==> src/rtl/instr_dispatch_fsm.sv <==
// Instruction dispatch controller: refills i_mem from DDR, reads a programme and hands each
// instruction to one execution unit. Optional EXEC watchdog is built when DISPATCH_TIMEOUT_EN is set.
module instr_dispatch_fsm #(
  parameter int unsigned INSTR_W     = 64,
  parameter int unsigned ADDR_W      = 10,
  parameter int unsigned NUM_UNITS   = 4,
  parameter int unsigned RD_LATENCY  = 1,
  parameter int unsigned TIMEOUT_CYC = 4096
) (
  input  logic                 clk,
  input  logic                 rst,
  input  logic                 acc_enable,
  input  logic [ADDR_W:0]      prog_len,
  input  logic                 i_mem_full,
  input  logic [INSTR_W-1:0]   i_mem_rdata,
  output logic [ADDR_W-1:0]    i_mem_addr,
  output logic                 i_mem_rd_enable,
  output logic                 fetch_instruction_from_ddr,
  output logic [INSTR_W-1:0]   instr_data,
  output logic [NUM_UNITS-1:0] instr_valid,
  input  logic [NUM_UNITS-1:0] instr_ready,
  input  logic [NUM_UNITS-1:0] unit_done,
  output logic                 busy,
  output logic [15:0]          instr_cnt,
  output logic                 err_illegal,
  output logic                 err_timeout
);

  localparam int unsigned SEL_W = $clog2(NUM_UNITS);
  localparam int unsigned LAT_W = $clog2(RD_LATENCY + 1);

  typedef enum logic [2:0] {
    StIdle,
    StLoad,
    StRead,
    StWait,
    StDispatch,
    StExec,
    StNext
  } state_e;

  state_e               state_q, state_d;
  logic                 full_q;
  logic [ADDR_W:0]      len_q, len_d;
  logic [ADDR_W-1:0]    addr_q, addr_d;
  logic [INSTR_W-1:0]   data_q, data_d;
  logic [15:0]          cnt_q, cnt_d;
  logic                 ill_q, ill_d;
  logic [LAT_W-1:0]     lat_q, lat_d;

  logic [SEL_W-1:0]     sel_q, sel_rd;
  logic [NUM_UNITS-1:0] unit_oh;
  logic                 sel_ok;
  logic                 last_addr;

  assign sel_q     = data_q[INSTR_W-1 -: SEL_W];
  assign sel_rd    = i_mem_rdata[INSTR_W-1 -: SEL_W];
  assign unit_oh   = NUM_UNITS'(1) << sel_q;
  assign sel_ok    = (32'(sel_rd) < NUM_UNITS);
  assign last_addr = ({1'b0, addr_q} == (len_q - (ADDR_W+1)'(1)));

`ifdef DISPATCH_TIMEOUT_EN
  logic [15:0] wd_q, wd_d;
  logic        to_q, to_d;
`endif

  always_comb begin
    state_d = state_q;
    len_d   = len_q;
    addr_d  = addr_q;
    data_d  = data_q;
    cnt_d   = cnt_q;
    ill_d   = ill_q;
    lat_d   = lat_q;
`ifdef DISPATCH_TIMEOUT_EN
    wd_d    = wd_q;
    to_d    = to_q;
`endif
    unique case (state_q)
      StIdle: begin
        if (acc_enable && (prog_len != '0)) begin
          len_d   = prog_len;
          addr_d  = '0;
          state_d = StLoad;
        end
      end
      StLoad: begin
        if (full_q) state_d = StRead;
      end
      StRead: begin
        lat_d   = '0;
        state_d = StWait;
      end
      StWait: begin
        if (lat_q == LAT_W'(RD_LATENCY - 1)) begin
          data_d = i_mem_rdata;
          // An unmapped unit select skips the word without counting it.
          if (sel_ok) begin
            state_d = StDispatch;
          end else begin
            ill_d   = 1'b1;
            state_d = StNext;
          end
        end else begin
          lat_d = lat_q + LAT_W'(1);
        end
      end
      StDispatch: begin
        if (|(instr_ready & unit_oh)) begin
          state_d = StExec;
`ifdef DISPATCH_TIMEOUT_EN
          wd_d    = '0;
`endif
        end
      end
      StExec: begin
        if (|(unit_done & unit_oh)) begin
          cnt_d   = cnt_q + 16'd1;
          state_d = StNext;
        end
`ifdef DISPATCH_TIMEOUT_EN
        else if (wd_q == 16'(TIMEOUT_CYC - 1)) begin
          to_d    = 1'b1;
          state_d = StIdle;
        end else begin
          wd_d = wd_q + 16'd1;
        end
`endif
      end
      StNext: begin
        if (last_addr) begin
          if (acc_enable) begin
            addr_d  = '0;
            state_d = StLoad;
          end else begin
            state_d = StIdle;
          end
        end else if (acc_enable) begin
          addr_d  = addr_q + ADDR_W'(1);
          state_d = StRead;
        end else begin
          state_d = StIdle;
        end
      end
      default: state_d = StIdle;
    endcase
  end

  always_ff @(posedge clk) begin
    if (rst) begin
      state_q <= StIdle;
      full_q  <= 1'b0;
      len_q   <= '0;
      addr_q  <= '0;
      data_q  <= '0;
      cnt_q   <= '0;
      ill_q   <= 1'b0;
      lat_q   <= '0;
`ifdef DISPATCH_TIMEOUT_EN
      wd_q    <= '0;
      to_q    <= 1'b0;
`endif
    end else begin
      state_q <= state_d;
      full_q  <= i_mem_full;
      len_q   <= len_d;
      addr_q  <= addr_d;
      data_q  <= data_d;
      cnt_q   <= cnt_d;
      ill_q   <= ill_d;
      lat_q   <= lat_d;
`ifdef DISPATCH_TIMEOUT_EN
      wd_q    <= wd_d;
      to_q    <= to_d;
`endif
    end
  end

  assign i_mem_addr                 = addr_q;
  assign i_mem_rd_enable            = (state_q == StRead);
  assign fetch_instruction_from_ddr = (state_q == StLoad) && !full_q;
  assign instr_data                 = data_q;
  assign instr_valid                = (state_q == StDispatch) ? unit_oh : '0;
  assign busy                       = (state_q != StIdle);
  assign instr_cnt                  = cnt_q;
  assign err_illegal                = ill_q;
`ifdef DISPATCH_TIMEOUT_EN
  assign err_timeout                = to_q;
`else
  assign err_timeout                = 1'b0;
`endif

endmodule

==> config.mk <==
export PLATFORM = ihp-sg13g2
export DESIGN_NAME = instr_dispatch_fsm
export DESIGN_NICKNAME = d
export VERILOG_FILES = /design/src/rtl/instr_dispatch_fsm.sv
export SDC_FILE = /design/constraint.sdc
export NUM_CORES = 1
export LEC_CHECK = 0
export BUFFER_PORTS_ARGS = -buffer_cell sg13g2_buf_1
export CORE_MARGIN = 20
export CORE_UTILIZATION = 45
export CTS_BUF_LIST = sg13g2_buf_4
export CTS_CLUSTER_SIZE = 5
export DETAILED_ROUTE_END_ITERATION = 8
export PLACE_DENSITY = 0.83
export RECOVER_POWER = 50
export SLEW_MARGIN = 25
export SYNTH_ARGS = -nofsm -noshare
export SYNTH_HDL_FRONTEND = slang
export SYNTH_SLANG_ARGS = --single-unit
==> constraint.sdc <==
create_clock -name clk -period 3.5 [get_ports clk]
set_input_delay 0.525 -clock clk [delete_from_list [all_inputs] [get_ports clk]]
set_output_delay 0.525 -clock clk [all_outputs]
set_load 0.02 [all_outputs]
==> results.cfg, run 1 <==
[critical_path]
crit_path_start_kind = flop
worst_r2r_startpoint = state_q[0]
r2r_cells = 8
path_max_fanout = 8
cp-startpoint = state_q[0]
path_class = flop to flop
critPathRequiredTime_ns = 3.66
cp_data_arrival_time_ns = 1.99
critPathCaptureType = flop

[power_and_ir_drop]
pwr-share-comb_pct = 9.6
switching_share_pct = 17.5
power_density_mw_per_mm2 = 198
worst_ir_drop_vdd_mv = 2.59
p_int_uw = 1940
seq_power_share_pct = 71.4
p_leak_uw = 0.560
switching_power_uw = 413
clockPowerShare_pct = 19.0

[floorplan]
nWellTaps = 0
fp.coreArea_mm2 = 0.0203
dieArea_mm2 = 0.0345
pin_count = 186
fp.dieH_um = 186
start_util_pct = 47.1
num_rows = 37
die_w_um = 186

[clock_tree]
clockBufferDepth = 2
cts.sinks = 105
root_buffer = buf_4
cts_made_buffers = 17
postCtsSetupBuffers = 0
cts_max_level = 4
clk_pin_slew_ns = 0.05
clk_latency_ns = 0.30
post_cts_resized = 0
ctsHoldBuffers = 0
cts_tree = built

[flow_run]
maxCapViolCount = 0

[drt]
via_count = 4642
final_antenna_net_count = 0
wl_um = 20400
drtIter0Drc = 239
drt-vias-per-instance = 5.18
wire_per_inst_um = 22.8
drc_errors = 0
drt_pass1_iterations = 5

[synth]
ys_types = 34
postSynthCellCount = 583
ys_ff_latch = 105
synthesis.area_mm2 = 0.00957
synth_warnings = 1
syn_avg_cell_area_um2 = 16.4
synth_flop_cell = dfrbpq_1
seq_area_frac_synth_pct = 53.7

[sta]
fin_crit_sh_pct = 52.3
grt_setup_unrepaired = no
fin_skew_ns = 0.00850
tightest_slew_ns = 0.456
slew_violations = 0
hold_viol_final = 0
min_period_ns = 1.83
finalSetupViolations = 0
max_freq_mhz = 546
drv_fanout = 1
fin_setup_tns_ns = 0
whs_ns = 0.302
maxSlewHeadroom_pct = 81.8

[placement]
dp_hpwl_um = 17000
gp_congestion = 0.571
place_inst = 872
port_buffers = 183

[layout]
fin_cells = 896
seq_area_mm2 = 0.00514
nFillCells = 1158
drive_above_1_share_pct = 2.12
n_antenna_cell = 0
area_growth_pct = 24.3
multi_input_area_mm2 = 0.00400
fin_nets = 978

[min_path]
min_path_type = flop to flop
hp-start = instr_data[52]
min_path_cells = 2

[global_route]
track_usage_pct = 8.02
antenna_found_initial = 0
grt_max_degree = 17
grt_pass1_wl_um = 31200
grt-ovfl-total = 0
grt_pass1_vias = 4559

[status]
status = finished, violations left
violations = max-fanout violations
## layout make-up
cell class              count  area share, %
flip-flops and latches    105           43.2
multi-input cells         425           33.6
clock buffers              17           2.07
inverters                   6          0.275
clock inverters             7          0.320
repair buffers            229           14.0
tie cells                 107           6.53
## sequential cells by signal, summed over array words and instances (netlist names)
name,flops
instr_cnt,16
i_mem_addr,10
len_q,11
state_q,3
instr_data,64
full_q,1
## through the flow
| step | total power (µW) | worst slack (ns) | utilization [%] | cell area (µm²) |
|---|---|---|---|---|
| after floorplan | 1860 | 1.93 | - | 10300 |
| after global placement | 1930 | 1.72 | 57.1 | 11600 |
| after detailed placement | 1930 | 1.64 | 57.1 | 11600 |
| after CTS | 2370 | 1.62 | 58.5 | 11900 |
| after global routing | 2430 | 1.42 | 58.5 | 11900 |
| final | 2350 | 1.67 | 58.5 | 11900 |
## kinds of logic (layout without fill, tap and decap cells)
kind of cell    after synthesis  count (layout)  synth area share (%)
flops                       105             105                  53.7
buf+inv                      51             259                  4.38
mux                          15              15                  3.26
xor+xnor                     22              22                  3.34
other cells                   2             107                 0.152
compound gates              105             105                  10.3
simple gates                283             283                  24.9
## cell usage after synthesis (all sizes together) (3+ instances only)
| library cell | count | area share (%) |
|---|---|---|
| mux2 | 13 | 2.5 |
| a21o | 3 | 0.40 |
| and3 | 8 | 1.1 |
| nand2b | 13 | 1.2 |
| o21ai | 23 | 2.2 |
| nor3 | 24 | 2.3 |
| nand3 | 12 | 1.1 |
| nor2 | 28 | 2.2 |
| a21oi | 73 | 6.9 |
| buf | 45 | 4.0 |
| nand2 | 145 | 11 |
| or4 | 4 | 0.61 |
| a221oi | 3 | 0.45 |
| xor2 | 15 | 2.3 |
| nor4 | 6 | 0.68 |
| a22oi | 3 | 0.34 |
| and4 | 6 | 0.91 |
| nand4 | 6 | 0.68 |
| xnor2 | 7 | 1.1 |
| and2 | 8 | 0.76 |
| dfrbpq | 105 | 54 |
| nor2b | 18 | 1.7 |
| inv | 6 | 0.34 |
## power by group through the flow
stage | clock [µW] | combinational, µW | sequential [µW]
after floorplan | 0 | 157 | 1710
after global placement | 0 | 222 | 1700
after detailed placement | 0 | 224 | 1710
after CTS | 460 | 225 | 1680
after global routing | 501 | 252 | 1680
final | 446 | 226 | 1680
## final timing paths
path	endpoint	slack (ns)
hold reg to reg	instr_data[52]	0.30
setup / recovery	instr_data[23]	1.67
hold / removal	instr_data[52]	0.30
setup reg to reg	instr_data[23]	1.67
## critical path, stage by stage (launching register included)
cell and delay [ns]:
dfrbpq_1 0.22, inv_1 0.11, nor3_1 0.38, buf_1 0.26, buf_1 0.19, buf_1 0.16, buf_1 0.20, nand2_1 0.09
a21oi_1 0.09
## cells in the final DEF, fill, tap and decap left out, drive strengths merged, types with 3 or more instances in the layout
| cell type | Yosys | final |
|---|---|---|
| or4 | 4 | 4 |
| and4 | 6 | 6 |
| nor3 | 24 | 24 |
| inv | 6 | 13 |
| nand2b | 13 | 13 |
| nand2 | 145 | 145 |
| nor4 | 6 | 6 |
| o21ai | 23 | 23 |
| and2 | 8 | 8 |
| nor2b | 18 | 18 |
| buf | 45 | 246 |
| xor2 | 15 | 15 |
| xnor2 | 7 | 7 |
| tiehi | 1 | 105 |
| a22oi | 3 | 3 |
| nor2 | 28 | 28 |
| a221oi | 3 | 3 |
| a21oi | 73 | 73 |
| mux2 | 13 | 13 |
| dfrbpq | 105 | 105 |
| nand3 | 12 | 12 |
| nand4 | 6 | 6 |
| and3 | 8 | 8 |
| a21o | 3 | 3 |
## metal layers
layer / routed length, µm / part of all wire, % / global-route usage [%] / vias up
Metal1: - / - / - / 2557
Metal3: 8360 / 41 / 11.6 / 94
Metal4: 608 / 3.0 / 0.0786 / 2
Metal2: 11500 / 56 / 21.5 / 1989
Metal5: 13 / 0.064 / 0 / -
Note: power is estimated with default switching activity, not from simulation.
==> inputs of run 2 (changes only) <==
PLACE_DENSITY = 0.86   (was 0.83)
clock period = 1.5 ns   (was 3.5 ns; I/O delays follow)
==> run 2 against run 1 <==
The run still ends with max-fanout violations unresolved. Worst setup slack worse by 1.6 ns. Wire length up 7.4%. Combinational power grew to 2.6 times the previous value. Count of clock-buffer cells in the layout unchanged. First-iteration DRC count is 16% higher. Die area stayed put. Critical path type unchanged. Critical endpoint is now state_q[0]. Largest cell class unchanged.
==> results.cfg, run 2 (synthesis results as in run 1) <==
[power_and_ir_drop]
seq_power_share_pct = 70.9
p_int_uw = 4560
worst_ir_drop_vdd_mv = 6.20
switching_power_uw = 976
p_leak_uw = 0.557
switching_share_pct = 17.6
power_density_mw_per_mm2 = 457
clockPowerShare_pct = 18.6
pwr-share-comb_pct = 10.6

[clock_tree]
cts_max_level = 4
clk_pin_slew_ns = 0.05
clockBufferDepth = 2
cts.sinks = 105
cts_tree = built
ctsHoldBuffers = 0
cts_made_buffers = 17
root_buffer = buf_4
clk_latency_ns = 0.29

[critical_path]
crit_path_start_kind = flop
crit_family = simple AND/OR/NAND/NOR gates
cp.buffers_inverters = 1
cp_common_cell = or4_1
cp_slowest_cell = or4_1
path_class = flop to flop
crit_path_cell_trace = or4_1, or4_1, a221oi_1, nand4_1, buf_2, nand2b_1, a21oi_2
slowest_delay_ns = 0.27
critPathRequiredTime_ns = 1.66
critPathCaptureType = flop
path_max_fanout = 7
cp_data_arrival_time_ns = 1.60

[layout]
layout_common_cells = buf_1, nand2_1, tiehi
fin_cells = 918
area_growth_pct = 26.5
layout_commonest_cell = buf_1
drive_above_1_share_pct = 3.70
finish.utilization_pct = 59.6
largest_reg_flops = 64
n_antenna_cell = 0
fin_nets = 1000

[floorplan]
dieArea_mm2 = 0.0345
nWellTaps = 0
fp.dieH_um = 186
pin_count = 186
fp.coreArea_mm2 = 0.0203
die_w_um = 186
start_util_pct = 47.1
num_rows = 37

[drt]
drc_errors = 0
via_count = 4848
wl_metal3_um = 9240
wl_metal4_um = 683
drt-vias-per-instance = 5.28
final_antenna_net_count = 0
drtIter0Drc = 277
drt-metal2-wl_um = 12000
wl_um = 22000
wire_per_inst_um = 23.9
drt_pass1_iterations = 4

[sta]
drv_fanout = 1
fin_crit_sh_pct = 95.7
fin_setup_tns_ns = 0
tightest_slew_ns = 0.340
min_period_ns = 1.44
slew_violations = 0
fin_skew_ns = 0.00609
finalWorstSetupSlack_ns = 0.0641
hold_viol_final = 0
grt_setup_unrepaired = yes
finalSetupViolations = 0
max_freq_mhz = 696
maxSlewHeadroom_pct = 86.4

[global_route]
track_usage_pct = 8.49
grt_max_degree = 17
antenna_found_initial = 0
grt-ovfl-total = 0
grt_pass1_vias = 4950
grt_pass1_wl_um = 33200

[placement]
dp_hpwl_um = 18100
pre_cts_ws_ns = 0.0137
gp_congestion = 0.603
place_inst = 891
port_buffers = 183

[status]
status = finished, violations left
violations = max-fanout violations

[flow_run]
maxCapViolCount = 0

[min_path]
min_path_type = input pin to flop
## run 2: cell types whose count changed in the layout (fill, tap and decap cells not counted), sizes merged
cell / delta
buf: +22
## run 2: power groups by stage
stage          clock, µW  combinational [µW]  sequential [µW]
6_report            1030                 586             3920
5_1_grt             1160                 645             3920
3_5_place_dp           0                 564             3980
2_1_floorplan          0                 366             3980
3_3_place_gp           0                 555             3970
4_1_cts             1070                 570             3920
## run 2: layout make-up
cell class / instances / area, µm²
Sequential cell: 105 / 5150
Clock buffer: 17 / 247
Multi-Input combinational cell: 425 / 4010
Inverter: 6 / 32.7
Timing Repair Buffer: 251 / 1870
Fill cell: 1125 / 8230
Clock inverter: 7 / 38.1
Tie cell: 107 / 777
## run 2: layer usage
layer,part of all wire [%],GRT usage [%]
Metal2,55,22.2
Metal5,0.0091,0
Metal3,42,12.6
Metal4,3.1,0.236
## run 2: what timing repair did
| action | CTS | global route |
|---|---|---|
| pin swaps | 0 | 5 |
| setup buffers | 0 | 3 |
| resized for setup | 1 | 6 |
| setup endpoints to repair | 2 | 16 |
## run 2: path summary, 6_finish.rpt
check,startpoint,endpoint,slack (ns),cells after the start
setup / recovery,len_q[0],state_q[0],0.06,7
hold / removal,i_mem_full,full_q,0.08,2
setup reg to reg,len_q[0],state_q[0],0.06,7
hold reg to reg,instr_data[27],instr_data[27],0.30,2
## run 2: metrics by stage
stage                     hold slack, ns  total power, µW  instance area (µm²)
after detailed placement           0.288             4540                11800
after floorplan                    0.315             4350                10300
after global routing              0.0608             5720                12100
final                             0.0845             5530                12100
after CTS                         0.0705             5560                12100
after global placement             0.285             4530                11800
## run 2: worst reg2reg max path, delay by kind of cell, from the launching register on
kind                   cells  stage delay, ns
AND/OR/NAND/NOR            4            0.76
AO/OA/AOI/OAI              2            0.21
flip-flops                 1            0.20
buffers and inverters      1            0.14
